===== config.mk =====
export PLATFORM = ihp-sg13g2
export DESIGN_NAME = apb_controller
export DESIGN_NICKNAME = d
export VERILOG_FILES = /design/src/rtl/apb_controller.sv
export SDC_FILE = /design/constraint.sdc
export NUM_CORES = 1
export LEC_CHECK = 0
export ABC_AREA = 1
export BUFFER_PORTS_ARGS = -buffer_cell sg13g2_buf_2
export CAP_MARGIN = 20
export CORE_MARGIN = 22
export CORE_UTILIZATION = 34
export CTS_BUF_LIST = sg13g2_buf_8
export CTS_CLUSTER_DIAMETER = 50
export DETAILED_ROUTE_END_ITERATION = 12
export GPL_TIMING_DRIVEN = 0
export PLACE_DENSITY = 0.6
export SYNTH_ARGS = -nofsm -noshare
export SYNTH_HDL_FRONTEND = slang
export SYNTH_SLANG_ARGS = --single-unit

===== constraint.sdc =====
create_clock -name hclk -period 2.1 [get_ports hclk]
set_clock_uncertainty 0.1 [all_clocks]
set_input_delay 0.105 -clock hclk [delete_from_list [all_inputs] [get_ports hclk]]
set_output_delay 0.105 -clock hclk [all_outputs]
set_load 0.01 [all_outputs]

===== src/rtl/apb_controller.sv =====
// AHB-to-APB transfer sequencer: turns each qualified AHB address phase into one
// APB setup+access transfer, stalling the AHB master via hreadyout until it completes.
module apb_controller #(
  parameter int unsigned ADDR_W = 32,
  parameter int unsigned DATA_W = 32,
  parameter int unsigned NSEL   = 3
) (
  input  logic              hclk,
  input  logic              hreset,
  input  logic              valid,
  input  logic [ADDR_W-1:0] haddr,
  input  logic              hwrite,
  input  logic [NSEL-1:0]   tempselx,
  input  logic [DATA_W-1:0] hwdata,
  input  logic [DATA_W-1:0] prdata,
  input  logic              pready,
  output logic [NSEL-1:0]   pselx,
  output logic              penable,
  output logic              pwrite,
  output logic [ADDR_W-1:0] paddr,
  output logic [DATA_W-1:0] pwdata,
  output logic [DATA_W-1:0] hrdata,
  output logic              hreadyout,
  output logic [1:0]        hresp
);

  typedef enum logic [2:0] {
    ST_IDLE    = 3'd0,
    ST_RSETUP  = 3'd1,
    ST_RACCESS = 3'd2,
    ST_WWAIT   = 3'd3,
    ST_WSETUP  = 3'd4,
    ST_WACCESS = 3'd5
  } state_t;

  state_t            state, state_nxt;
  logic [NSEL-1:0]   sel_q, sel_nxt;
  logic [NSEL-1:0]   pselx_nxt;
  logic              penable_nxt, pwrite_nxt, hreadyout_nxt;
  logic [ADDR_W-1:0] paddr_nxt;
  logic [DATA_W-1:0] pwdata_nxt, hrdata_nxt;

  assign hresp = 2'b00;

  always_ff @(posedge hclk or posedge hreset) begin
    if (hreset) begin
      state     <= ST_IDLE;
      sel_q     <= '0;
      pselx     <= '0;
      penable   <= 1'b0;
      pwrite    <= 1'b0;
      paddr     <= '0;
      pwdata    <= '0;
      hrdata    <= '0;
      hreadyout <= 1'b1;
    end else begin
      state     <= state_nxt;
      sel_q     <= sel_nxt;
      pselx     <= pselx_nxt;
      penable   <= penable_nxt;
      pwrite    <= pwrite_nxt;
      paddr     <= paddr_nxt;
      pwdata    <= pwdata_nxt;
      hrdata    <= hrdata_nxt;
      hreadyout <= hreadyout_nxt;
    end
  end

  // Every output is registered: the comb block computes next values, holding by default.
  always_comb begin
    state_nxt     = state;
    sel_nxt       = sel_q;
    pselx_nxt     = pselx;
    penable_nxt   = penable;
    pwrite_nxt    = pwrite;
    paddr_nxt     = paddr;
    pwdata_nxt    = pwdata;
    hrdata_nxt    = hrdata;
    hreadyout_nxt = hreadyout;
    unique case (state)
      ST_IDLE: begin
        if (valid) begin
          paddr_nxt     = haddr;
          pwrite_nxt    = hwrite;
          hreadyout_nxt = 1'b0;
          if (hwrite) begin
            // Write data arrives a cycle later, so the select is parked until then.
            sel_nxt   = tempselx;
            state_nxt = ST_WWAIT;
          end else begin
            pselx_nxt = tempselx;
            state_nxt = ST_RSETUP;
          end
        end
      end
      ST_RSETUP: begin
        penable_nxt = 1'b1;
        state_nxt   = ST_RACCESS;
      end
      ST_RACCESS: begin
        if (pready) begin
          hrdata_nxt    = prdata;
          pselx_nxt     = '0;
          penable_nxt   = 1'b0;
          hreadyout_nxt = 1'b1;
          state_nxt     = ST_IDLE;
        end
      end
      ST_WWAIT: begin
        pwdata_nxt  = hwdata;
        pselx_nxt   = sel_q;
        penable_nxt = 1'b0;
        state_nxt   = ST_WSETUP;
      end
      ST_WSETUP: begin
        penable_nxt = 1'b1;
        state_nxt   = ST_WACCESS;
      end
      ST_WACCESS: begin
        if (pready) begin
          pselx_nxt     = '0;
          penable_nxt   = 1'b0;
          hreadyout_nxt = 1'b1;
          state_nxt     = ST_IDLE;
        end
      end
      default: state_nxt = ST_IDLE;
    endcase
  end

endmodule

Yosys cells after proc, flatten, opt, wreduce, memory -nomap -nowiden
Index checks and enable logic that the tools add are counted.
{ "word_totals": {"ff_bits": 108, "latch_bits": 0, "ramBits": 0, "rom_bits": 0, "in_bits": 104, "out_inout_bits": 104, "n_memories": 0} }
{ "classes": {"n_addsub": 0, "n_mul": 0, "div": 0, "n_lt_le_gt_ge": 0, "n_eq_ne": 8, "shifts": 0, "muxes": 12, "n_bitwise": 0, "reduce_logical": 13} }
{ "op_table": {"columns": ["operator", "n"], "rows": [
  ["one-hot mux 3 bit (5 select lines)", 1],
  ["2-to-1 mux 3 bit", 4],
  ["one-hot mux 3 bit (3 select lines)", 1],
  ["AND reduction 2 bit", 4],
  ["equality test 3 x 2 -> 1 bit, second input constant", 2],
  ["equality test 3 bit, second input constant", 2],
  ["AND reduction 3 bit", 2],
  ["nonzero test 3 bit", 2],
  ["inequality test 2 bit, second input constant", 2],
  ["AND reduction 4 bit", 1],
  ["OR reduction 2 bit", 2],
  ["equality test 3 x 1 -> 1 bit, second input constant", 1],
  ["logical NOT 3 bit", 1],
  ["2-to-1 mux 1 bit", 3],
  ["one-hot mux 1 bit (3 select lines)", 1],
  ["2-to-1 mux 2 bit", 1],
  ["inequality test 2 x 1 -> 1 bit, second input constant", 1],
  ["one-hot mux 1 bit (2 select lines)", 1],
  ["nonzero test 2 bit", 1]
]} }

Depth between registers and ports, before layout
Gate-level depths: netlist (run 1).
{ "logic_depth": {"depth_word": 4, "depth_mapped": 7} }

Worst setup path before layout (run 1)
Ideal clock, no wire load.
{ "synth_timing": {"kind": "flip-flop to flip-flop", "startpoint": "reg state[0]", "endpoint": "reg paddr[10]", "t_arrival_ps": 792, "t_required_ps": 1878, "setup_slack_ps": 1086, "stages_incl_launch_ff": 7, "path_cell_list": "dfrbpq_1 nor2_2 nand2_2 nor2b_2 buf_8 buf_16 mux2_1"} }
{ "synth_between": {"elab_chain_cells": 2} }
{ "synth_lines": {"columns": ["item", "line", "source"], "rows": [
  ["start, declared", "36", "state_t state, state_nxt;"],
  ["start signal, assigned", "57", "state <= state_nxt;"],
  ["logical NOT 3 bit", "80", "unique case (state)"],
  ["AND reduction 2 bit (no line)", null, null],
  ["end signal, assigned", "62", "paddr <= paddr_nxt;"],
  ["end, declared", "20", "output logic [ADDR_W-1:0] paddr,"]
]} }
Every way passes these cells.
A chain may end at the register's enable or synchronous reset.

Final worst setup path (run 1)
{ "layout_timing": {"startpoint": "reg state[2]", "endpoint": "reg pwdata[14]"} }
{ "layout_between": {"elab_chain_cells": 1} }
{ "layout_lines": {"columns": ["item", "line", "source"], "rows": [
  ["equality test 3 x 2 -> 1 bit", "80", null],
  ["end signal, assigned", "63", "pwdata <= pwdata_nxt;"],
  ["end, declared", "21", "output logic [DATA_W-1:0] pwdata,"]
]} }
Every way passes these cells.

==> results of run 1 <==
## routing by layer
| layer | share of wire (%) | wire length [um] |
|---|---|---|
| Metal5 | 0 | 0 |
| Metal4 | 0.69 | 133 |
| Metal3 | 43 | 8310 |
| Metal2 | 56 | 10700 |
## cell families (layout without fill, tap and decap cells)
kind of cell / count (synthesis) / in the layout / synth area share (%)
other cells: 1 / 2 / 0.0921
buf+inv: 25 / 378 / 4.49
compound gates: 13 / 13 / 1.57
mux: 96 / 96 / 22.2
flops: 108 / 108 / 67.1
simple gates: 44 / 44 / 4.56
## final cells by class
class / count / area, um^2
plain buffers: 14 / 279
clock buffers: 17 / 401
clock inverters: 4 / 21.8
fillers: 1211 / 11000
inverters: 11 / 76.2
multi-input cells: 153 / 2230
flip-flops and latches: 108 / 5290
tie cells: 2 / 14.5
repair buffers: 332 / 3680
## sequential cells by signal, indices dropped and copies added, names as in the netlist
| signal | flops |
|---|---|
| penable | 1 |
| paddr | 32 |
| state | 3 |
| hrdata | 32 |
| pwdata | 32 |
| pselx | 3 |
| pwrite | 1 |
| hreadyout | 1 |
| sel_q | 3 |
## through the flow
| step | instances | hold WS (ps) | area, um^2 | power, mW | worst slack [ps] |
|---|---|---|---|---|---|
| CTS | 641 | 6.64 | 12000 | 8.15 | 571 |
| global placement | 493 | 181 | 9750 | 6.86 | 330 |
| finish | 641 | 19.9 | 12000 | 8.06 | 610 |
| detailed placement | 521 | 181 | 9960 | 6.93 | 543 |
| global route | 641 | 9.13 | 12000 | 8.46 | 485 |
| floorplan | 288 | 119 | 7890 | 5.81 | 742 |
## worst reg2reg max path, stage by stage (launching register included)
cell and delay (ps):
dfrbpq_1 300, inv_8 60, nand3_1 40, buf_2 90, buf_1 190, buf_4 160, buf_1 220, mux2_1 210
## final timing paths
check | start | end | cells past startpoint
min reg2reg | hreadyout$_DFFE_PP1P_ | hreadyout$_DFFE_PP1P_ | 2
max in group asynchronous | hreset | pwdata[20]$_DFFE_PP0P_ | 6
min | hwrite | pwrite$_DFFE_PP0P_ | 3
max reg2reg | state[2]$_DFFE_PP0P_ | pwdata[14]$_DFFE_PP0P_ | 7
min in group asynchronous | hreset | pwdata[9]$_DFFE_PP0P_ | 3
max | state[2]$_DFFE_PP0P_ | pwdata[14]$_DFFE_PP0P_ | 7
## repair_timing
action,CTS,global route
setup buffers,0,0
hold buffers,99,0
endpoints found under the hold margin,99,0
## cells in the mapped netlist, drive strengths merged
master,count,area [um^2]
nor2b,1,12.7
nand2b,1,9.07
buf,14,279
dfrbpq,108,5290
o21ai,6,54.4
nor2,7,58.1
mux2,96,1750
tielo,1,7.26
nor3,1,9.07
a21oi,7,68.9
inv,11,74.4
nand3,9,81.6
nand2,25,189
## power by group
group / switching [mW] / internal [mW] / total (mW)
sequential: 0.334 / 4.19 / 4.52
combinational: 1.01 / 1.45 / 2.47
clock: 0.476 / 0.596 / 1.07
total: 1.82 / 6.24 / 8.06
==> impl_metrics.tcl, run 1 <==
set metrics [dict create \
    slowest_stage "dfrbpq_1" \
    cts_resized 0 \
    design.die.area_mm2 0.0385 \
    cts.sinks 108 \
    worst-path-buf-inv 5 \
    cts-buffers-inserted 17 \
    mostFrequentLayoutCells "buf_2 (207), dfrbpq_1 (108), dlygate4sd3_1 (99)" \
    drtPass1Iterations 4 \
    path_clk_slew_ps 30 \
    grt_pass1_vias 3751 \
    drc_errors 0 \
    cp_data_required_time_ps 2110 \
    num_rows 40 \
    ctsHtreeMaxLevel 4 \
    violations "max-fanout violations" \
    use_metal2_pct 16.9 \
    cap_violations 0 \
    fin_crit_ps 1490 \
    peakVddDrop_mv 5.43 \
    min_path_type "in -> reg" \
    antenna_found_initial 0 \
    ctsLongestPathBuffers 2 \
    die_y_um 196 \
    slew_headroom_pct 90.5 \
    fmax_ghz 0.671 \
    cts_root_buf "buf_8" \
    path_class "reg -> reg" \
    ys_types 23 \
    tritoncts "built" \
    worstMarginPinSlew_ps 239 \
    slowest_delay_ps 300 \
    gp_congestion 0.586 \
    mostFrequentLayoutCell "buf_2" \
    drt_iter0_markers 92 \
    routed_wirelength_mm 19.1 \
    avgViaCountPerCell 5.16 \
    drive_above_1_share_pct 38.5 \
    track_usage_pct 6.71 \
    use_metal3_pct 10.6 \
    grt_max_degree 17 \
    wl_per_cell_um 29.9 \
    setup_viol 0 \
    clock_latency_ps 230 \
    dieWidth_um 196 \
    p_leak_nw 803 \
    n_antenna_cell 0 \
    rsz0062_at_grt "false" \
    slew_viol_final 0 \
    outcome "finished, violations left" \
    nWellTaps 0 \
    hpwlAfterDp_mm 14.5 \
    synth.avg_cell_area_um2 27.5 \
    synth-seq-cells 108 \
    arrival_ps 1500 \
    period_share_pct 70.9 \
    antenna_left 0 \
    area_delta_synth_final_pct 52.2 \
    num_vias 3306 \
    top_usage_layer "Metal2" \
    drv_fanout 1 \
    port_buffers 205 \
    final_util_pct 52.1 \
    worstSetupEndpointType "flip-flop" \
    syn-cell-area_mm2 0.00788 \
    cp_max_fo 8 \
    io_pins 208 \
    ys_seq_area_share_pct 67.1 \
    p_per_area_mw_per_mm2 672 \
    critPathLaunchType "flip-flop" \
    synth_warnings 1 \
    ff2ff_setup_slack_ps 610 \
    finalSetupTns_ps 0 \
    path_cells "inv_8, nand3_1, buf_2, buf_1, buf_4, buf_1, mux2_1" \
    crit_family "buffers and inverters" \
    overflow 0 \
    core-area_mm2 0.0230 \
    hold_viol_final 0 \
    initial_utilization_pct 34.3 \
    synth_cells 287 \
    nNetsFinal 743 \
    grt_pass1_wl_mm 28.3 \
    gr-usage-metal4_pct 0.0809 \
    crit_path_frequent_cell "buf_1" \
]
Power figures use the tool's default switching activity.
==> inputs of run 2 (changes only) <==
--- a/config.mk
+++ b/config.mk
@@ -14,7 +14,7 @@
 export CTS_CLUSTER_DIAMETER = 50
 export DETAILED_ROUTE_END_ITERATION = 12
 export GPL_TIMING_DRIVEN = 0
-export PLACE_DENSITY = 0.6
+export PLACE_DENSITY = 0.58
 export SYNTH_ARGS = -nofsm -noshare
 export SYNTH_HDL_FRONTEND = slang
 export SYNTH_SLANG_ARGS = --single-unit
==> constraint.sdc (replaced) <==
create_clock -name hclk -period 1.4 [get_ports hclk]
set_clock_uncertainty 0.1 [all_clocks]
set_input_delay 0.07 -clock hclk [delete_from_list [all_inputs] [get_ports hclk]]
set_output_delay 0.07 -clock hclk [all_outputs]
set_load 0.01 [all_outputs]
==> impl_metrics.tcl, run 2 (synthesis gave the netlist of run 1 again) <==
set metrics [dict create \
    num_vias 3336 \
    use_metal3_pct 11.4 \
    wl_per_cell_um 30.4 \
    use_metal2_pct 16.8 \
    track_usage_pct 6.90 \
    num_rows 40 \
    mostFrequentLayoutCells "buf_2 (214), dfrbpq_1 (107), dlygate4sd3_1 (100)" \
    drtPass1Iterations 4 \
    p_leak_nw 800 \
    arrival_ps 1290 \
    dieWidth_um 196 \
    violations "max-fanout violations" \
    drive_above_1_share_pct 39.6 \
    grt_max_degree 17 \
    outcome "finished, violations left" \
    ctsLongestPathBuffers 2 \
    antenna_left 0 \
    mostFrequentLayoutCell "buf_2" \
    gp_congestion 0.601 \
    hold_viol_final 0 \
    p_per_area_mw_per_mm2 1010 \
    setup_viol 0 \
    routed_wirelength_mm 19.6 \
    dpl_worst_slack_ps -93.4 \
    power_mw 12.1 \
    reg_top3 "hrdata x32, paddr x32, pwdata x32" \
    min_path_type "in -> reg" \
    overflow 0 \
    worstMarginPinSlew_ps 239 \
    nNetsFinal 746 \
    fin_crit_ps 1270 \
    ctsHtreeMaxLevel 4 \
    clock_latency_ps 230 \
    drc_errors 0 \
    port_buffers 205 \
    critPathLaunchType "flip-flop" \
    hpwlAfterDp_mm 14.6 \
    design.die.area_mm2 0.0385 \
    cp_max_fo 8 \
    core-area_mm2 0.0230 \
    grt_pass1_vias 3852 \
    setup_slack_ps 125 \
    area_delta_synth_final_pct 52.7 \
    period_share_pct 91.0 \
    avgViaCountPerCell 5.18 \
    gr-usage-metal4_pct 0 \
    nWellTaps 0 \
    slew_headroom_pct 90.5 \
    tritoncts "built" \
    rsz0062_at_grt "false" \
    peakVddDrop_mv 9.33 \
    path_class "reg -> reg" \
    drv_fanout 1 \
    top_usage_layer "Metal2" \
    n_antenna_cell 0 \
    grt_pass1_wl_mm 29.2 \
    initial_utilization_pct 34.3 \
    io_pins 208 \
    cp_data_required_time_ps 1410 \
    drt_iter0_markers 72 \
    nFillCells 1220 \
    fmax_ghz 0.785 \
    cts.sinks 108 \
    slew_viol_final 0 \
    path_clk_slew_ps 30 \
    worstSetupEndpointType "flip-flop" \
    antenna_found_initial 0 \
    cts-buffers-inserted 17 \
    die_y_um 196 \
    cts_root_buf "buf_8" \
    cap_violations 0 \
    post_cts.repair.setup_buffers 0 \
]
-- run 2: cell count changes in the layout (fill, tap and decap cells not counted), sizes merged --
| cell | before | now |
|---|---|---|
| buf | 264 | 266 |
| dlygate4sd3 | 99 | 100 |
-- run 2: final cells by class --
cell class	instances	area [um^2]	area share, %
Sequential cell	108	5290	44.0
Timing Repair Buffer	335	3720	30.9
Multi-Input combinational cell	153	2230	18.5
Clock buffer	17	401	3.33
Buffer	14	279	2.32
Inverter	11	76.2	0.633
Clock inverter	4	21.8	0.181
Tie cell	2	14.5	0.121
-- run 2: layer usage --
metal / wire, um / part of all wire [%] / vias up
Metal5: 0 / 0 / -
Metal2: 10500 / 54 / 1530
Metal3: 8940 / 46 / 18
Metal1: - / - / 1788
Metal4: 116 / 0.59 / 0
-- run 2: timing repair --
item	in CTS	in global routing
hold endpoints to repair	100	0
endpoints found under the setup margin	24	48
hold buffers	100	0
gates resized for setup	4	4
-- run 2: through the flow --
| step | TNS, ps | instances | area (um^2) | utilization (%) | hold slack (ps) |
|---|---|---|---|---|---|
| 2_1_floorplan | 0 | 288 | 7890 | - | 84.1 |
| 3_3_place_gp | -36590 | 493 | 9750 | 42.4 | 159 |
| 3_5_place_dp | -1940 | 523 | 9970 | 43.3 | 162 |
| 4_1_cts | 0 | 644 | 12000 | 52.3 | 36.9 |
| 5_1_grt | 0 | 644 | 12000 | 52.3 | 52.5 |
| 6_report | 0 | 644 | 12000 | 52.3 | 52.5 |
-- run 2: worst paths after layout --
path                                      start                      to  slack, ps  cells past startpoint
min reg2reg                pselx[0]$_DFFE_PP0P_    pselx[0]$_DFFE_PP0P_        190                      2
max                        state[0]$_DFFE_PP0P_  hrdata[29]$_DFFE_PP0P_        130                      6
max reg2reg                state[0]$_DFFE_PP0P_  hrdata[29]$_DFFE_PP0P_        130                      6
max in group asynchronous                hreset   paddr[22]$_DFFE_PP0P_        310                      6
min in group asynchronous                hreset   pwdata[6]$_DFFE_PP0P_        240                      4
min                                       valid    pselx[1]$_DFFE_PP0P_         50                      5
-- run 2: power breakdown --
part | total (mW) | switching [mW] | internal (mW)
Clock | 1.62 | 0.721 | 0.894
Combinational | 3.70 | 1.51 | 2.19
Sequential | 6.80 | 0.516 | 6.28
-- run 2: critical path, cell delays in order (launching register included) --
cell      delay, ps
dfrbpq_1        270
nor2_2           80
nand3_1          40
buf_2           120
buf_4           110
buf_1           210
mux2_1          220
